<file path="config.mk">
export PLATFORM = ihp-sg13g2
export DESIGN_NAME = uart_tx_datapath_flat
export DESIGN_NICKNAME = d
export VERILOG_FILES = /design/src/rtl/uart_tx_datapath_if.sv /design/src/rtl/uart_tx_datapath.sv /design/src/flat_wrapper.sv
export SDC_FILE = /design/constraint.sdc
export NUM_CORES = 1
export LEC_CHECK = 0
export BUFFER_PORTS_ARGS = -buffer_cell sg13g2_buf_2
export CORE_AREA = 24 24 87 90
export CTS_BUF_LIST = sg13g2_buf_8 sg13g2_buf_16
export CTS_CLUSTER_SIZE = 5
export DETAILED_ROUTE_END_ITERATION = 12
export DIE_AREA = 0 0 111 114
export PLACE_DENSITY = 0.5
export SLEW_MARGIN = 40
export SYNTH_ARGS = -nofsm -noshare
export SYNTH_HDL_FRONTEND = slang
export SYNTH_SLANG_ARGS = --single-unit
</file>
<file path="constraint.sdc">
create_clock -name CLK -period 1.19 [get_ports CLK]
set_clock_uncertainty 0.2 [all_clocks]
set_input_delay 0.238 -clock CLK [delete_from_list [all_inputs] [get_ports CLK]]
set_output_delay 0.238 -clock CLK [all_outputs]
set_load 0.02 [all_outputs]
</file>
<file path="src/rtl/uart_tx_datapath_if.sv">
// ---------------------------------------------------------------------------
// uart_tx_datapath_if
// Bundles the signals between the UART TX control FSM (master) and the
// transmit datapath (slave).
//
//   P_DATA     master->slave  parallel byte to transmit
//   Data_Valid master->slave  P_DATA valid this cycle
//   PAR_TYP    master->slave  parity type, 0 = even, 1 = odd
//   busy       master->slave  FSM in START/SERIALIZATION/PARITY/STOP
//   ser_en     master->slave  FSM in SERIALIZATION
//   mux_sel    master->slave  00 start, 10 data, 11 parity, 01 stop
//   ser_done   slave->master  last data bit selected this cycle (comb)
//   TX_OUT     slave->master  registered serial line
//
// Handshake: there is no ready. A byte is accepted on any cycle where
// Data_Valid is high and the FSM is idle or in STOP; otherwise the
// Data_Valid is dropped without effect.
// ---------------------------------------------------------------------------
interface uart_tx_datapath_if #(
    parameter int DATA_WIDTH = 8
);
    logic [DATA_WIDTH-1:0] P_DATA;
    logic                  Data_Valid;
    logic                  PAR_TYP;
    logic                  busy;
    logic                  ser_en;
    logic [1:0]            mux_sel;
    logic                  ser_done;
    logic                  TX_OUT;

    modport master (
        output P_DATA, Data_Valid, PAR_TYP, busy, ser_en, mux_sel,
        input  ser_done, TX_OUT
    );

    modport slave (
        input  P_DATA, Data_Valid, PAR_TYP, busy, ser_en, mux_sel,
        output ser_done, TX_OUT
    );
endinterface

</file>
<file path="src/rtl/uart_tx_datapath.sv">
// ---------------------------------------------------------------------------
// uart_tx_datapath
// Transmit datapath of the UART TX path. Latches the parallel byte, computes
// its parity, shifts it out LSB-first under ser_en, flags the last data bit
// with ser_done and drives the registered serial line TX_OUT.
//
// Ports:
//   CLK  bit clock (one cycle per bit period)
//   RST  asynchronous active-low reset
//   bus  uart_tx_datapath_if.slave (see interface for signal list)
//
// DATA_WIDTH must be 2 or more.
// ---------------------------------------------------------------------------
module uart_tx_datapath #(
    parameter int DATA_WIDTH = 8
) (
    input  logic              CLK,
    input  logic              RST,
    uart_tx_datapath_if.slave bus
);
    localparam int CW = $clog2(DATA_WIDTH);
    localparam logic [CW-1:0] CNT_LAST = CW'(DATA_WIDTH - 1);

    logic [DATA_WIDTH-1:0] shreg;
    logic [CW-1:0]         cnt;
    logic                  par;
    logic                  tx_q;
    logic                  tx_nxt;
    logic                  load;
    logic                  done;

    // Loading in STOP lets the next start bit follow the stop bit directly.
    assign load = bus.Data_Valid & (~bus.busy | (bus.mux_sel == 2'b01));
    assign done = bus.ser_en & (cnt == CNT_LAST);

    assign bus.ser_done = done;
    assign bus.TX_OUT   = tx_q;

    always_ff @(posedge CLK or negedge RST) begin
        if (!RST) begin
            shreg <= '0;
            cnt   <= '0;
            par   <= 1'b0;
        end else if (load) begin
            shreg <= bus.P_DATA;
            cnt   <= '0;
            par   <= (^bus.P_DATA) ^ bus.PAR_TYP;
        end else if (bus.ser_en) begin
            shreg <= shreg >> 1;
            cnt   <= done ? '0 : cnt + CW'(1);
        end
    end

    // Line level for the next bit; shreg[0] is taken before this edge's shift.
    always_comb begin
        tx_nxt = 1'b1;
        if (bus.busy) begin
            case (bus.mux_sel)
                2'b00:   tx_nxt = 1'b0;
                2'b10:   tx_nxt = shreg[0];
                2'b11:   tx_nxt = par;
                default: tx_nxt = 1'b1;
            endcase
        end
    end

    always_ff @(posedge CLK or negedge RST) begin
        if (!RST) tx_q <= 1'b1;
        else      tx_q <= tx_nxt;
    end
endmodule

</file>
<file path="src/flat_wrapper.sv">
// flat-port wrapper written by rule: the top's interface ports become plain ports
module uart_tx_datapath_flat 
#(
    parameter int DATA_WIDTH = 8
)
  (CLK, RST, bus_P_DATA, bus_Data_Valid, bus_PAR_TYP, bus_busy, bus_ser_en, bus_mux_sel, bus_ser_done, bus_TX_OUT);
  uart_tx_datapath_if #(.DATA_WIDTH(DATA_WIDTH)) bus_i ();
  input  logic CLK;
  input  logic RST;
  input wire logic [$bits(bus_i.P_DATA)-1:0] bus_P_DATA;
  input wire logic [$bits(bus_i.Data_Valid)-1:0] bus_Data_Valid;
  input wire logic [$bits(bus_i.PAR_TYP)-1:0] bus_PAR_TYP;
  input wire logic [$bits(bus_i.busy)-1:0] bus_busy;
  input wire logic [$bits(bus_i.ser_en)-1:0] bus_ser_en;
  input wire logic [$bits(bus_i.mux_sel)-1:0] bus_mux_sel;
  output wire logic [$bits(bus_i.ser_done)-1:0] bus_ser_done;
  output wire logic [$bits(bus_i.TX_OUT)-1:0] bus_TX_OUT;
  assign bus_i.P_DATA = bus_P_DATA;
  assign bus_i.Data_Valid = bus_Data_Valid;
  assign bus_i.PAR_TYP = bus_PAR_TYP;
  assign bus_i.busy = bus_busy;
  assign bus_i.ser_en = bus_ser_en;
  assign bus_i.mux_sel = bus_mux_sel;
  assign bus_ser_done = bus_i.ser_done;
  assign bus_TX_OUT = bus_i.TX_OUT;
  uart_tx_datapath #(.DATA_WIDTH(DATA_WIDTH)) u_core (.CLK(CLK), .RST(RST), .bus(bus_i));
endmodule
</file>
<file path="ihp-sg13g2_excerpts/config.mk">
# Excerpt of ihp-sg13g2/config.mk
# A value set with ?= is a default, which the design's own settings replace.
export DONT_USE_CELLS += \
sg13g2_lgcp_1 \
sg13g2_sighold \
sg13g2_slgcp_1 \
sg13g2_dfrbp_2
export MIN_ROUTING_LAYER    ?= Metal2
export MAX_ROUTING_LAYER    ?= Metal5
</file>
<file path="ihp-sg13g2_excerpts/tech.lef">
# Excerpt of ihp-sg13g2/lef/sg13g2_tech.lef
LAYER Metal1
  TYPE ROUTING ;
  DIRECTION HORIZONTAL ;
  PITCH 0.42 ;
  WIDTH 0.16 ;
END Metal1
LAYER Metal2
  TYPE ROUTING ;
  DIRECTION VERTICAL ;
  PITCH 0.48 ;
  WIDTH 0.20 ;
END Metal2
LAYER Metal3
  TYPE ROUTING ;
  DIRECTION HORIZONTAL ;
  PITCH 0.42 ;
  WIDTH 0.20 ;
END Metal3
LAYER Metal4
  TYPE ROUTING ;
  DIRECTION VERTICAL ;
  PITCH 0.48 ;
  WIDTH 0.20 ;
END Metal4
LAYER Metal5
  TYPE ROUTING ;
  DIRECTION HORIZONTAL ;
  PITCH 0.42 ;
  WIDTH 0.20 ;
END Metal5
# Excerpt of ihp-sg13g2/lef/sg13g2_stdcell.lef
SITE CoreSite
  CLASS CORE ;
  SIZE 0.48 BY 3.78 ;
END CoreSite
</file>
<file path="ihp-sg13g2_excerpts/setRC.tcl">
# Excerpt of ihp-sg13g2/setRC.tcl
# Resistance in kohm and capacitance in pF, per um of wire. Final timing uses extracted values instead.
set_layer_rc -layer Metal2 -resistance 2.53519E-03 -capacitance 1.69121E-04
set_layer_rc -layer Metal3 -resistance 1.54329E-03 -capacitance 1.82832E-04
set_layer_rc -layer Metal4 -resistance 6.31424E-04 -capacitance 1.66454E-04
set_layer_rc -layer Metal5 -resistance 6.84051E-04 -capacitance 8.57431E-05
set_wire_rc -signal -resistance 2.07259E-03 -capacitance 1.73072E-04
set_wire_rc -clock -resistance 2.48603E-03 -capacitance 1.44812E-04
</file>
<file path="ihp-sg13g2_excerpts/cells.lib">
/* Parts of the Liberty data used for synthesis and timing (excerpt, values as in the source).
   Cells: for some kinds of gate, the type with the most total area after synthesis of run 1. Some
   cells of the worst setup path after synthesis of run 1 are included. Delay tables are given for
   some arcs of that path. Everything else is left out. */
/* ihp-sg13g2/lib/sg13g2_stdcell_typ_1p20V_25C.lib */
library (sg13g2_stdcell_typ_1p20V_25C) {
  delay_model : table_lookup;
  capacitive_load_unit (1,pf);
  leakage_power_unit : "1pW";
  time_unit : "1ns";
  voltage_unit : "1V";
  input_threshold_pct_fall : 50;
  input_threshold_pct_rise : 50;
  nom_temperature : 25;
  nom_voltage : 1.2;
  output_threshold_pct_fall : 50;
  output_threshold_pct_rise : 50;
  slew_lower_threshold_pct_fall : 20;
  slew_lower_threshold_pct_rise : 20;
  slew_upper_threshold_pct_fall : 80;
  slew_upper_threshold_pct_rise : 80;
  operating_conditions (sg13g2_stdcell_typ_1p20V_25C) {
    process : 1;
    temperature : 25;
    voltage : 1.2;
  }
  lu_table_template (TIMING_DELAY_7x7ds1) {
    variable_1 : input_net_transition;
    variable_2 : total_output_net_capacitance;
  }
  cell (sg13g2_a21oi_1) {
    area : 9.072;
    cell_leakage_power : 114.477;
    pin (Y) {
      direction : "output";
      function : "!((A1*A2)+B1)";
    }
    pin (A1) {
      direction : "input";
      capacitance : 0.00301392;
      rise_capacitance : 0.00298592;
      fall_capacitance : 0.00304192;
    }
    pin (A2) {
      direction : "input";
      capacitance : 0.00304949;
      rise_capacitance : 0.00309582;
      fall_capacitance : 0.00300316;
    }
    pin (B1) {
      direction : "input";
      capacitance : 0.00287829;
      rise_capacitance : 0.0029488;
      fall_capacitance : 0.00280779;
    }
  }
  cell (sg13g2_buf_1) {
    area : 7.2576;
    pin (X) {
      direction : "output";
      function : "A";
      timing () {
        related_pin : "A";
        timing_sense : positive_unate;
        timing_type : combinational;
        cell_rise (TIMING_DELAY_7x7ds1) {
          index_1 ("0.0186, 0.0966, 0.174, 0.3294, 0.6408, 1.263, 2.5074");
          index_2 ("0.001, 0.0234, 0.039, 0.0648, 0.108, 0.18, 0.3");
          values ( \
            "0.0497009, 0.115315, 0.158891, 0.230819, 0.350969, 0.551218, 0.884669", \
            "0.0829743, 0.149228, 0.192875, 0.26469, 0.385024, 0.585176, 0.91895", \
            "0.103788, 0.170779, 0.214343, 0.286279, 0.406452, 0.606907, 0.940268", \
            "0.132908, 0.202704, 0.246186, 0.317797, 0.437829, 0.63809, 0.971759", \
            "0.172056, 0.249008, 0.292117, 0.363637, 0.483223, 0.683356, 1.01661", \
            "0.224761, 0.315172, 0.358203, 0.429152, 0.5489, 0.747993, 1.08054", \
            "0.295565, 0.406667, 0.45348, 0.525325, 0.64542, 0.845755, 1.1786" \
          );
        }
      }
    }
    pin (A) {
      direction : "input";
      capacitance : 0.00226339;
      rise_capacitance : 0.00229273;
      fall_capacitance : 0.00223405;
    }
  }
  cell (sg13g2_dfrbpq_1) {
    area : 48.9888;
    cell_leakage_power : 510.516;
    pin (Q) {
      direction : "output";
      function : "IQ";
    }
    pin (CLK) {
      direction : "input";
      capacitance : 0.00276968;
      rise_capacitance : 0.00296935;
      fall_capacitance : 0.00253673;
    }
    pin (D) {
      direction : "input";
      capacitance : 0.00141962;
      rise_capacitance : 0.00140953;
      fall_capacitance : 0.00142972;
    }
    pin (RESET_B) {
      direction : "input";
      capacitance : 0.00508666;
      rise_capacitance : 0.00509659;
      fall_capacitance : 0.00507838;
    }
    ff (IQ,IQN) {
      clear : "RESET_B'";
      clocked_on : "CLK";
      next_state : "D";
    }
  }
  cell (sg13g2_nand3_1) {
    area : 9.072;
    pin (Y) {
      direction : "output";
      function : "!(A*B*C)";
      timing () {
        related_pin : "C";
        timing_sense : negative_unate;
        timing_type : combinational;
        cell_fall (TIMING_DELAY_7x7ds1) {
          index_1 ("0.0186, 0.0966, 0.174, 0.3294, 0.6408, 1.263, 2.5074");
          index_2 ("0.001, 0.0234, 0.039, 0.0648, 0.108, 0.18, 0.3");
          values ( \
            "0.0571511, 0.192513, 0.285443, 0.439264, 0.696317, 1.12471, 1.839", \
            "0.0828929, 0.223763, 0.317191, 0.471129, 0.728545, 1.15743, 1.87152", \
            "0.099889, 0.250183, 0.344842, 0.499122, 0.756678, 1.18554, 1.8998", \
            "0.123249, 0.295429, 0.395541, 0.55316, 0.811579, 1.24064, 1.95658", \
            "0.153729, 0.37037, 0.482429, 0.65214, 0.919915, 1.35218, 2.06685", \
            "0.191117, 0.4857, 0.621321, 0.817591, 1.11162, 1.56554, 2.29138", \
            "0.248953, 0.650458, 0.832689, 1.07665, 1.42319, 1.93123, 2.70611" \
          );
        }
      }
    }
    pin (A) {
      direction : "input";
      capacitance : 0.00287977;
      rise_capacitance : 0.00291574;
      fall_capacitance : 0.0028438;
    }
    pin (B) {
      direction : "input";
      capacitance : 0.00300949;
      rise_capacitance : 0.00311491;
      fall_capacitance : 0.00290407;
    }
    pin (C) {
      direction : "input";
      capacitance : 0.00297917;
      rise_capacitance : 0.00310025;
      fall_capacitance : 0.00285809;
    }
  }
  cell (sg13g2_nor2_1) {
    area : 7.2576;
    pin (Y) {
      direction : "output";
      function : "!(A+B)";
      timing () {
        related_pin : "B";
        timing_sense : negative_unate;
        timing_type : combinational;
        cell_rise (TIMING_DELAY_7x7ds1) {
          index_1 ("0.0186, 0.0966, 0.174, 0.3294, 0.6408, 1.263, 2.5074");
          index_2 ("0.001, 0.0234, 0.039, 0.0648, 0.108, 0.18, 0.3");
          values ( \
            "0.0354437, 0.167884, 0.257977, 0.406183, 0.654438, 1.06774, 1.75696", \
            "0.0583183, 0.203188, 0.293381, 0.442158, 0.690831, 1.10461, 1.79402", \
            "0.0706742, 0.236449, 0.327929, 0.476635, 0.725244, 1.14, 1.82824", \
            "0.0875366, 0.294866, 0.395804, 0.54924, 0.798443, 1.21217, 1.90141", \
            "0.110238, 0.382659, 0.507416, 0.682432, 0.944948, 1.36212, 2.05097", \
            "0.139966, 0.503209, 0.664244, 0.885028, 1.19355, 1.64636, 2.34522", \
            "0.178398, 0.659607, 0.878351, 1.16965, 1.5666, 2.11326, 2.89652" \
          );
        }
      }
    }
    pin (A) {
      direction : "input";
      capacitance : 0.00304068;
      rise_capacitance : 0.00301218;
      fall_capacitance : 0.00306918;
    }
    pin (B) {
      direction : "input";
      capacitance : 0.00291906;
      rise_capacitance : 0.00299277;
      fall_capacitance : 0.00284534;
    }
  }
  cell (sg13g2_xnor2_1) {
    area : 14.5152;
    cell_leakage_power : 194.767;
    pin (Y) {
      direction : "output";
      function : "!(A^B)";
    }
    pin (A) {
      direction : "input";
      capacitance : 0.00562179;
      rise_capacitance : 0.00565498;
      fall_capacitance : 0.0055886;
    }
    pin (B) {
      direction : "input";
      capacitance : 0.00508831;
      rise_capacitance : 0.00510961;
      fall_capacitance : 0.00506701;
    }
  }
}
</file>
# Word level (Yosys, flattened, before mapping)

Index checks and enable logic that the tools add are counted.

Bits in registers: 13
Input port bits: 16
Output and inout bits: 2
Word-level logic and storage cells: 24

Add/subtract/negate cells: 1
Eq/ne operators: 4
Multiplexer cells: 7
Bitwise operators: 5
Reductions and logical operators: 3

Operators by type and width:

| cell                                                            | count |
|---|---|
| 8-bit two-way mux                                               | 2 |
| 3-bit two-way mux                                               | 3 |
| 8-bit parity                                                    | 1 |
| 2-bit == test, second input constant                            | 2 |
| 3-bit by 1-bit adder with 3-bit output, second input constant   | 1 |
| 3-bit == test, second input constant                            | 1 |
| 1-bit one-hot mux with 3 select lines                           | 1 |
| 1-bit AND                                                       | 2 |
| 2-bit by 1-bit == test with 1-bit output, second input constant | 1 |
| 2-bit zero test                                                 | 1 |
| 2-bit nonzero test                                              | 1 |
| 1-bit two-way mux                                               | 1 |
| 1-bit inverter                                                  | 1 |
| 1-bit OR                                                        | 1 |
| 1-bit bitwise XOR                                               | 1 |

# Logic depth before layout (Yosys ltp)

Gate-level depths: netlist of run 1.

Depth after elaboration: 5
Depth in mapped cells: 6
Gate-level depth less buffers: 5

# Worst setup path before layout of run 1

No wires, ideal clock.

Path kind: in2out
Start: in bus_ser_en
End: out bus_ser_done
Arrival time: 0.665 ns
Data required time: 0.752 ns
Path slack: 0.087 ns
Cell stages on the path: 3
Path buffers: 1
Cell sequence: buf_1 > nand3_1 > nor2_1

Longest elaborated chain between the ends: 1

RTL lines:

| element            | line                   | source |
|---|---|---|
| start: declaration | flat_wrapper.sv:14     | `input wire logic [$bits(bus_i.ser_en)-1:0] bus_ser_en;` |
| 1-bit AND          | uart_tx_datapath.sv:34 | `assign done = bus.ser_en & (cnt == CNT_LAST);` |
| end: declaration   | flat_wrapper.sv:16     | `output wire logic [$bits(bus_i.ser_done)-1:0] bus_ser_done;` |

Every way passes these cells.

# Worst setup path in the final report of run 1

Start: reg u_core.cnt[0]
End: out bus_ser_done

Longest elaborated chain between the ends: 2

RTL lines:

| element                  | line                   | source |
|---|---|---|
| start: declaration       | uart_tx_datapath.sv:25 | `logic [CW-1:0] cnt;` |
| start signal: assignment | uart_tx_datapath.sv:50 | `cnt <= done ? '0 : cnt + CW'(1);` |
| 3-bit == test            | uart_tx_datapath.sv:34 |  |
| 1-bit AND                | uart_tx_datapath.sv:34 |  |

Every way passes these cells.

# Use of the excerpt's cells after synthesis of run 1

Instances and area:

| cell type                    | count | total area (sq um) |
|---|---|---|
| dfrbpq_1                     | 13    | 636.9 |
| a21oi_1                      | 19    | 172.4 |
| xnor2_1                      | 9     | 130.6 |
| nor2_1                       | 8     | 58.1 |
| buf_1                        | 2     | 14.5 |
| nand3_1                      | 1     | 9.1 |
| types not in the excerpt (9) | 22    | 215.9 |
| all cells                    | 74    | 1,237.4 |

# Slew, load and delay along the worst setup path after synthesis of run 1

No wires, ideal clock.

Path kind: in2out
Arrival at the input port: 0.2380 ns

Arcs:

| cell type | timing arc | edge in and out | input transition (ns) | load (pF) | cell delay (ns) |
|---|---|---|---|---|---|
| buf_1     | A->X       | rise->rise      | 0.0000                | 0.0265    | 0.1158 |
| nand3_1   | C->Y       | rise->fall      | 0.1159                | 0.0079    | 0.1313 |
| nor2_1    | B->Y       | fall->rise      | 0.0944                | 0.0200    | 0.1802 |

Arrival time: 0.6654 ns
Data required time: 0.7520 ns
Path slack: 0.0866 ns

==> results of run 1 <==
==> synth_stat cells, drive strengths merged <==
| cell type | instances |
|---|---|
| mux2 | 1 |
| inv | 3 |
| nand3 | 1 |
| xor2 | 2 |
| buf | 3 |
| a21oi | 19 |
| nor2b | 10 |
| xnor2 | 9 |
| dfrbpq | 13 |
| o21ai | 2 |
| nor2 | 8 |
| nand2 | 3 |
==> routing by layer <==
layer / vias to the layer above / part of all wire (%)
Metal2: 207 / 59
Metal4: 0 / 0.95
Metal5: - / 0
Metal3: 4 / 40
Metal1: 303 / -
==> final cells by class <==
| class | instances | area (um^2) |
|---|---|---|
| clock buffer | 3 | 70.8 |
| clock inverter | 1 | 5.44 |
| fill | 254 | 2310 |
| inverter | 3 | 18.1 |
| multi-input combinational | 55 | 553 |
| sequential | 13 | 637 |
| timing repair buffer | 24 | 209 |
==> stage by stage <==
step | instance area (um^2) | cells
after floorplan | 1240 | 74
after global placement | 1420 | 95
after detailed placement | 1420 | 95
after CTS | 1490 | 99
after global routing | 1490 | 99
final | 1490 | 99
==> power by group through the flow <==
stage / sequential, mW / combinational, mW / clock, mW
3_5_place_dp: 0.710 / 0.155 / 0
3_3_place_gp: 0.708 / 0.156 / 0
4_1_cts: 0.705 / 0.156 / 0.302
2_1_floorplan: 0.702 / 0.109 / 0
6_report: 0.704 / 0.154 / 0.295
5_1_grt: 0.711 / 0.175 / 0.321
==> worst paths after layout <==
check	start	end	slack (ps)	depth (start not counted)
max	u_core.cnt[0]$_DFFE_PN0P_	bus_ser_done	120	3
min	bus_busy	u_core.bus.TX_OUT$_DFF_PN1_	70	2
max reg2reg	u_core.cnt[0]$_DFFE_PN0P_	u_core.cnt[2]$_DFFE_PN0P_	360	3
min reg2reg	u_core.par$_DFFE_PN0P_	u_core.par$_DFFE_PN0P_	100	2
max in group asynchronous	RST	u_core.bus.TX_OUT$_DFF_PN1_	450	2
min in group asynchronous	RST	u_core.shreg[7]$_DFFE_PN0P_	150	1
==> registers in the layout (all words and copies together) (netlist names) <==
register           count
u_core.bus.TX_OUT      1
u_core.cnt             3
u_core.shreg           8
u_core.par             1
==> worst reg2reg max path, stage by stage, from the launching register on <==
cell      delay, ps
dfrbpq_1        200
nand3_1         120
xnor2_1         120
a21oi_1          60
==> kinds of logic after synthesis <==
| group | count (synthesis) | share of synthesized area [%] |
|---|---|---|
| buf+inv | 6 | 3.81 |
| flops | 13 | 51.5 |
| simple gates | 22 | 14.8 |
| mux | 1 | 1.61 |
| compound gates | 21 | 15.4 |
| xor+xnor | 11 | 12.9 |
==> results.md, run 1 <==
Outcome:
- The flow ran to the end, and the final reports show no timing, DRC or antenna violations.

Place:
- Summed over all nets, the half-perimeter wirelength after detailed placement is 1730 um.
- Input and output buffers added on the ports amount to 17.
- The post-placement worst setup slack is 20.5 ps.
- The routability congestion estimate from global placement is 0.473.

Pwr:
- The peak ir drop on the vdd network is 4330 uV.
- The net switching fraction of the power is between 15 and 20%.
- In this run the static leakage power is about 150 nW.
- Of the total power, combinational logic draws 13.3%.
- Of the total power, registers draw between 60% and 70%.
- The total chip power is 1.15 mW.
- The analysis attributes to net switching a power of 200 uW.
- Power spread over the standard cell area amounts to 772 nW/um^2.
- The share of total power in the clock network is 25.6%.
- The internal power is 952 uW.

Critical path:
- The startpoint type of the worst setup path is a flip-flop.
- The data arrival time of the critical path is 640 ps.
- The top fanout value on the critical path is 3.
- Walking the worst path, the cells encountered are nand3_1 > nor2_1 > buf_2.
- STA classifies the critical path endpoint as a primary output.
- The cell family contributing the most delay on the critical path is flip-flops.
- The sum of buffers and inverters on the critical path is 1.
- The classification of the worst setup path is flip-flop to primary output.
- STA puts the critical path data required time at around 750 ps.
- The slowest stage of the critical path belongs to the cell dfrbpq_1.
- The maximum cell stage delay along the critical path is approximately 200 ps.

Final layout:
- Of the cells placed in the final design, the portion with a size suffix greater than 1 is 25.3%.
- The area growth from synthesis to final layout is 20.7%.
- 0 antenna diodes ended up in the layout.
- The final layout net count is 116.
- The top cell types in the final layout, fill and taps aside, are a21oi_1 (19), buf_2 (19), dfrbpq_1 (13), nor2b_1 (10), xnor2_1 (9).
- Measured on the finished design, the core utilization comes to 39.3%.

Worst hold path:
- The worst hold-check path type is primary input to flip-flop.

GRT:
- The remaining global-route overflow is 0.
- In the global route stage, Metal4 resource usage came out at 0%.
- The first-pass GRT wire length is 3460 um.
- After global routing, the most crowded layer is Metal2.
- The Metal3 track demand over resource is 3.58%.
- In the global route stage, Metal2 resource usage came out at 7.44%.
- The overall global routing resource usage is 2.62%.
- The maximum number of pins on one net before global-route repair is 9.
- The via count of the first global-routing pass was 569.
- The initial antenna violation count is 0.

Clock network:
- The clock transition time at the flip-flop clock pins of the worst setup and hold paths is 30 ps.
- The H-tree depth is 1.
- The cell sitting at the root of the clock tree is a buf_8.
- In this run, post-CTS hold repair placed 0 buffers.
- CTS saw 13 sinks.
- The number of gates resized after CTS was 0.
- Counting the buffers created by CTS gives 3.
- The clock tree from TritonCTS is done.
- The post-CTS setup repair buffer count is 0.
- For the worst-skew pair, the clock arrives at the later sink with an insertion delay of 130 ps.
- The clock passes through at most 2 buffers.

Drt:
- In this run the remaining antenna-violating nets after routing total 0.
- The routed length per instance is 21.3 um.
- The number of design-rule violations left by the first detailed-router iteration is 21.
- For this run, design rule violations remaining after detail routing come to 0.
- The first TritonRoute pass finished after 2 iterations.
- The length of routed Metal3 wiring is 851 um.
- The total number of vias is 514.
- The wire length on Metal4 is 20 um.
- Using the TritonRoute via totals, the vias-per-cell ratio works out to 5.19.
- For this block, the routed nets add up to 2100 um of wire.
- In the final routing, the length of wire on Metal2 measures between 1000 and 1500 um.

Timing:
- The achievable clock frequency is approximately 930 MHz.
- The shortest clock period the worst path allows after layout is 1070 ps.
- The final total negative setup slack is 0 ps.
- The max-fanout violation count is 0.
- The number of pins with negative max-slew slack in the final report came to 0.
- Measured against its own limit, the worst slew margin works out to 94.7%.
- The fraction of the cycle the final worst path needs is 90.3%.
- Setup repair after global routing left no endpoint under its margin.
- The number of endpoints with negative hold slack in the final report is 0.
- The final worst-path setup slack is 115 ps.
- Setup violations remaining at the end of the flow were counted as 0.
- On the final layout, the worst hold slack is 70.2 ps.
- The actual transition at the worst max-transition pin is 133 ps.

Floorplanning:
- 18 I/O pins were placed.
- The die is 111 um wide.
- After floorplanning, the core was sized to cover 3800 um^2.
- The floorplan has 16 rows.
- The starting density of the core is between 30% and 40%.
- For this floorplan the total number of well-tap instances is 0.
- The area of the die is around 13000 um^2.
- In this run the vertical extent of the chip is approximately 110 um.

Flow run:
- The max-capacitance violation count is 0.

Synth:
- Synthesis produced a netlist with a net count of 90.
- Summed over all instances, the cell type with the most area after synthesis is dfrbpq_1.
- After synthesis the netlist holds a flip-flop and latch count of 13.
- After synthesis the cells add up to 1240 um^2.
- The number of different library cells used by synthesis comes to 15.
- The post-synthesis sequential area ratio is 51.5%.
- The top cell type by area accounts for 51.5% of the synthesized area.
- Each instance of the synthesized netlist takes up on average 16.7 um^2.
- For this run, the number of Yosys warnings is 1.
- Synthesis handed over a netlist of 74 instances.
- By area the synthesized netlist is led by dfrbpq_1 (51%), a21oi_1 (14%), xnor2_1 (11%).
No activity file was read; power rests on OpenSTA's default activity.
==> run 2: changes to the inputs <==
- CORE_AREA: 24 24 87 90 -> 20 20 83 86
- DIE_AREA: 0 0 111 114 -> 0 0 103 106
- HOLD_SLACK_MARGIN: unset -> 0.08
==> run 2 against run 1 <==
Die area decreased by 14%. Register-to-register slack about the same. Largest power group unchanged. Routed wire length decreased by 3.0%. Cell count increased by 2.0%. Global-route usage increased by 0.18 points. Fmax decreased by 0.57%. Total power increased by 0.65%. First-iteration DRC count decreased by 14%. Setup slack got worse by 6.2 ps.
==> results.md, run 2 (same netlist as run 1, synthesis figures left out) <==
GRT:
- The maximum number of pins on one net before global-route repair came to 9 (unchanged).
- The first-pass GRT wire length is 3250 um (-6.0%).
- The via count of the first global-routing pass is 525 (-7.7%).
- The overall global routing resource usage is 2.80% (+0.18 points).
- The initial antenna violation count is 0 (unchanged).
- The remaining global-route overflow is 0 (unchanged).

Place:
- The port buffer count is 17 (unchanged).
- The number of instances in the placed design is 95 (unchanged).
- The standard cell area after detailed placement is 1420 um^2 (+0.38%).
- The post-placement worst setup slack is 11.9 ps (-8.56 ps).
- The routability congestion estimate from global placement was 0.489 (+3.4%).
- The estimated wirelength of the detail-placed design is 1620 um (-6.6%).

Final layout:
- Compared with the post-synthesis result, the final layout area differs by 23.8%.
- In the layout the commonest cells are a21oi_1 (19), buf_2 (18), dfrbpq_1 (13), nor2b_1 (10), xnor2_1 (9).
- The number of flip-flops under the largest register name is 8 (unchanged).
- The register name with the most flops is u_core.shreg.
- The fraction of final layout cells sized beyond drive strength 1 is 24.8% (-0.50 points).
- The cell area after layout is 1530 um^2 (+2.6%).
- The total inserted antenna cells is 0 (unchanged).
- In the final layout, the registers with the most flip-flops are u_core.shreg x8, u_core.cnt x3.
- The commonest non-fill, non-tap cell in the layout is a21oi_1.
- The final layout net count is 118 (+1.7%).
- The number of standard cells in the final layout excluding fillers was 101 (+2.0%).

Flow run:
- The max-capacitance violation count came to 0 (unchanged).

Floorplanning:
- The starting density of the core came to 32.8% (+0.25 points).
- The chip height is 106 um (-7.0%).
- The area of the die is 10900 um^2 (-14%).
- The die outline width is 103 um (-7.2%).
- The I/O pin count is 18 (unchanged).
- The placeable core region was 3770 um^2 (-0.76%).
- The number of placement rows is 16 (unchanged).
- The number of well taps was 0 (unchanged).

Clock network:
- The clock tree from TritonCTS is done.
- The TritonCTS sink count is 13 (unchanged).
- The quantity of gates resized following cts is 0 (unchanged).
- The total CTS buffers was 3 (unchanged).
- The H-tree depth is 1 (unchanged).
- The worst-case clock buffer depth is 2 (unchanged).
- The tree is rooted in a buf_8.
- The clock transition time at the flip-flop clock pins of the worst setup and hold paths came to 30 ps (about the same).
- The insertion delay of the later-clocked pin in the worst-skew pair is 130 ps (about the same).

Timing:
- The number of endpoints with negative hold slack in the final report is 0 (unchanged).
- The number of pins with negative max-slew slack in the final report was 0 (unchanged).
- The setup violation total in the final timing report is 0 (unchanged).
- The actual transition at the worst max-transition pin is 146 ps (+12.5 ps).
- The final worst-path setup slack came to 109 ps (-6.20 ps).
- The worst-case headroom to the max-slew limit is 94.2% (-0.50 points).
- Setup repair after global routing left no endpoint under its margin.
- The shortest clock period the worst path allows after layout is 1080 ps (+6.20 ps).
- The fraction of the cycle the final worst path needs came to 90.8% (+0.52 points).
- The max-fanout violation count came to 0 (unchanged).
- The achievable clock frequency is 925 MHz (-0.57%).
- The final total negative setup slack was 0 ps (unchanged).

Drt:
- The remaining routing DRC violations was 0 (unchanged).
- The detail-routed via count per cell is 5.13 (-1.2%).
- The final antenna-violating net count is 0 (unchanged).
- The routed length per instance is 20.2 um (-4.9%).
- The first-pass iteration count of the detailed router is 2 (unchanged).
- The total number of vias came to 518 (+0.78%).
- The final wirelength was 2040 um (-3.0%).
- The number of design-rule violations left by the first detailed-router iteration came to 18 (-14%).

Critical path:
- The classification of the worst setup path is flip-flop to primary output.
- The top fanout value on the critical path was 3 (unchanged).
- The worst-path cell with the longest stage delay is dfrbpq_1.
- The data arrival time of the critical path is 640 ps (about the same).
- The worst setup path is launched from a flip-flop.
- The worst setup path is captured at a primary output.
- Traced cell by cell, the critical path runs through nand3_1 > nor2_1 > buf_2.
- The setup slack of the most critical reg-to-reg path is 360 ps (about the same).
- The data required time at the worst endpoint came to 750 ps (about the same).
- The maximum cell stage delay along the critical path came to 200 ps (about the same).

Worst hold path:
- The worst hold-check path type is flip-flop to flip-flop.

Pwr:
- The power per unit of standard cell area is 757 nW/um^2 (-1.8%).
- The total chip power is 1.16 mW (+0.65%).
- The peak ir drop on the vdd network is 4170 uV (-3.6%).
- The static leakage power is 146 nW (-2.5%).

Outcome:
- The run finished with clean final reports.
[run 2: cell types whose count changed in the layout (fill, tap and decap cells not counted)]
cell and delta:
buf_2 -1, dlygate4sd3_1 +2, buf_4 +1
[run 2: what timing repair did]
action	CTS	global route
hold buffers	2	0
setup buffers	0	0
endpoints found under the setup margin	0	0
endpoints found under the hold margin	4	0
[run 2: area by class of cell]
cell class,instances,area [um^2]
clock inverter,1,5.44
clock buffer,3,70.8
inverter,3,18.1
timing repair buffer,26,247
fill,255,2240
sequential,13,637
multi-input combinational,55,553
[run 2: worst max-delay path, delay by kind of cell, from the launching register on]
family	cells	cell delay [ps]
DFF	1	200
and+or+nand+nor	2	200
buffers and inverters	1	110
[run 2: final timing paths]
path                                           start                     endpoint  depth (start not counted)
setup / recovery           u_core.cnt[0]$_DFFE_PN0P_                 bus_ser_done                          3
hold / removal                u_core.par$_DFFE_PN0P_       u_core.par$_DFFE_PN0P_                          2
setup reg to reg           u_core.cnt[0]$_DFFE_PN0P_    u_core.cnt[2]$_DFFE_PN0P_                          3
hold reg to reg               u_core.par$_DFFE_PN0P_       u_core.par$_DFFE_PN0P_                          2
max in group asynchronous                        RST  u_core.bus.TX_OUT$_DFF_PN1_                          2
min in group asynchronous                        RST  u_core.shreg[7]$_DFFE_PN0P_                          1
[run 2: where the power goes]
part,internal (mW),switching (mW)
clock network,0.189,0.109
logic,0.0877,0.0723
registers,0.680,0.0221
total,0.957,0.203
[run 2: per-layer routing]
layer	vias up	wire length (um)	global-route usage, %
Metal3	0	803	3.65
Metal2	209	1240	8.28
Metal4	0	0	0
Metal1	309	-	-
Metal5	-	0	0
[run 2: through the flow]
stage                     util (%)  hold slack [ps]
after floorplan                  -             62.5
after global placement        37.7             89.5
after detailed placement      37.7             90.6
after CTS                     40.6             93.8
after global routing          40.6              101
final                         40.6             92.4
==> run 3: changes to the inputs <==
- clock period: 1.19 -> 1.2 ns (I/O delays scaled with it)
==> run 3 against run 2 <==
Final area decreased by 0.47%. Routed wire length increased by 1.7%. Register-to-register slack about the same. Sequential cell count unchanged. Combinational power about the same. Utilization decreased by 0.19 points. Critical path depth unchanged. Clock-buffer cell count unchanged. Sequential share of layout area increased by 0.20 points. Sequential power decreased by 0.7%.
==> results.md, run 3 (same netlist as run 1, synthesis figures left out) <==
Outcome:
- The flow ran to the end, and the final reports show no timing, DRC or antenna violations.

Timing:
- The final total negative setup slack came to 0 ps (unchanged).
- The fraction of the cycle the final worst path needs is 90.0%.
- The setup violation total in the final timing report is 0 (unchanged).
- The max-fanout violation count is 0 (unchanged).
- The worst path needs 1080 ps of the cycle, external delays included.
- The actual transition at the worst max-transition pin came to 148 ps (+2.15 ps).
- Setup repair after global routing left no endpoint under its margin.
- The number of pins with negative max-slew slack in the final report came to 0 (unchanged).
- The achievable clock frequency is 926 MHz.
- The minimum hold slack is 100 ps (+7.75 ps).
- The number of endpoints with negative hold slack in the final report is 0 (unchanged).
- The worst-case headroom to the max-slew limit was 94.1% (about the same).

Clock network:
- The total CTS buffers came to 3 (unchanged).
- TritonCTS built the clock tree.
- The post-CTS setup repair buffer count is 0 (unchanged).
- The quantity of gates resized following cts came to 0 (unchanged).
- The TritonCTS sink count is 13 (unchanged).
- The clock transition time at the flip-flop clock pins of the worst setup and hold paths is 30 ps (about the same).
- The worst-case clock buffer depth came to 2 (unchanged).
- The H-tree depth is 1 (unchanged).
- The post-cts hold buffer count is 2 (unchanged).
- The tree is rooted in a buf_8.
- The insertion delay of the later-clocked pin in the worst-skew pair is 130 ps (about the same).

Worst hold path:
- The tightest min-delay check is of the flip-flop to flip-flop type.

Floorplanning:
- The number of well taps is 0 (unchanged).
- The area of the die is 10900 um^2 (unchanged).
- The die outline width is 103 um (unchanged).
- The starting density of the core was 32.8% (unchanged).
- The number of placement rows is 16 (unchanged).
- The chip height is 106 um (unchanged).
- The I/O pin count is 18 (unchanged).
- The placeable core region is 3770 um^2 (unchanged).

Drt:
- The routed length per instance is 20.8 um (+2.7%).
- The final wirelength was 2080 um (+1.7%).
- The detail-routed via count per cell is 5.21 (+1.6%).
- The length of routed Metal3 wiring is 802 um (-0.12%).
- The first-pass iteration count of the detailed router is 4 (+2).
- The wire length on Metal4 came to 26 um (+26 um).
- The Metal2 wire length is 1250 um (+0.81%).
- The final antenna-violating net count is 0 (unchanged).
- The number of design-rule violations left by the first detailed-router iteration was 22 (+4).
- The remaining routing DRC violations was 0 (unchanged).
- The total number of vias is 521 (+0.58%).

Place:
- The routability congestion estimate from global placement was 0.488 (-0.22%).
- The number of instances in the placed design was 94 (-1.1%).
- The port buffer count is 17 (unchanged).
- The estimated wirelength of the detail-placed design is 1700 um (+5.4%).

Critical path:
- The startpoint type of the worst setup path is a flip-flop.
- Among all stages on the critical path, the largest delay is contributed by dfrbpq_1.
- The data arrival time of the critical path is 640 ps (about the same).
- In this design, the largest share of critical-path delay is due to simple AND/OR/NAND/NOR gates.
- The critical path is of the flip-flop to primary output type.
- The maximum cell stage delay along the critical path is 200 ps (about the same).
- The top fanout value on the critical path was 3 (unchanged).
- The sum of buffers and inverters on the critical path is 1 (unchanged).
- The data required time at the worst endpoint is 760 ps (about the same).
- The capturing element type of the critical path is a primary output.
- The critical path goes through nand3_1 > nor2_1 > buf_2.

Pwr:
- The static leakage power came to 146 nW (-0.35%).
- The total chip power is 1.14 mW (-1.3%).
- The peak ir drop on the vdd network is 2370 uV (-43%).
- The power per unit of standard cell area was 751 nW/um^2 (-0.86%).

Final layout:
- The largest registers in the layout are u_core.shreg x8, u_core.cnt x3.
- The register with the most flip-flops in the final layout is u_core.shreg.
- The number of flip-flops under the largest register name is 8 (unchanged).
- The total inserted antenna cells is 0 (unchanged).
- The number of standard cells in the final layout excluding fillers is 100 (-0.99%).
- Leaving out fill and tap cells, the most frequent cell in the layout is a21oi_1.
- The fraction of final layout cells sized beyond drive strength 1 is 25.0% (+0.25 points).
- The top cell types in the final layout, fill and taps aside, are a21oi_1 (19), buf_2 (18), dfrbpq_1 (13), nor2b_1 (10), xnor2_1 (9).
- The final layout net count is 117 (-0.85%).
- The area growth from synthesis to final layout is 23.2%.

GRT:
- The via count of the first global-routing pass is 608 (+16%).
- The first-pass GRT wire length is 3590 um (+10%).
- The initial antenna violation count is 0 (unchanged).
- The maximum number of pins on one net before global-route repair was 9 (unchanged).
- The overall global routing resource usage is 3.00% (+0.19 points).
- The remaining global-route overflow is 0 (unchanged).

Flow run:
- The max-capacitance violation count is 0 (unchanged).
-- run 3: changes by cell type in the layout (fill, tap and decap cells not counted), sizes merged --
cell	previous run	this run
buf	27	26
-- run 3: metrics by stage --
step | utilization, % | area [um^2] | setup slack, ps
global placement | 37.5 | 1420 | 47.3
floorplan | - | 1240 | 92.6
detailed placement | 37.5 | 1420 | 18.0
finish | 40.4 | 1520 | 120
global route | 40.4 | 1520 | 41.3
CTS | 40.4 | 1520 | 96.9
-- run 3: final cells by class --
class | instances | area [um^2]
clock buffer | 3 | 70.8
clock inverter | 1 | 5.44
fill | 257 | 2250
inverter | 3 | 18.1
multi-input combinational | 55 | 553
sequential | 13 | 637
timing repair buffer | 25 | 240
-- run 3: final timing paths --
path / startpoint / endpoint / slack, ps / depth (start not counted)
setup / recovery: u_core.cnt[0]$_DFFE_PN0P_ / bus_ser_done / 120 / 3
hold / removal: u_core.par$_DFFE_PN0P_ / u_core.par$_DFFE_PN0P_ / 100 / 2
setup reg to reg: u_core.cnt[0]$_DFFE_PN0P_ / u_core.cnt[2]$_DFFE_PN0P_ / 370 / 3
hold reg to reg: u_core.par$_DFFE_PN0P_ / u_core.par$_DFFE_PN0P_ / 100 / 2
max in group asynchronous: RST / u_core.bus.TX_OUT$_DFF_PN1_ / 450 / 2
min in group asynchronous: RST / u_core.shreg[7]$_DFFE_PN0P_ / 140 / 1
-- run 3: power by group --
| group | switching (mW) | internal [mW] |
|---|---|---|
| Clock | 0.101 | 0.187 |
| Combinational | 0.0728 | 0.0863 |
| Sequential | 0.0226 | 0.675 |
-- run 3: tightest hold or removal path: stages (launching register included) --
cell,delay [ps]
dfrbpq_1,180
nand2_1,40
o21ai_1,40
-- run 3: metal layers --
metal,vias to the layer above,GRT usage [%],share of wire [%]
Metal1,304,-,-
Metal2,213,8.78,60
Metal3,4,3.95,39
Metal4,0,0,1.3
Metal5,-,0,0
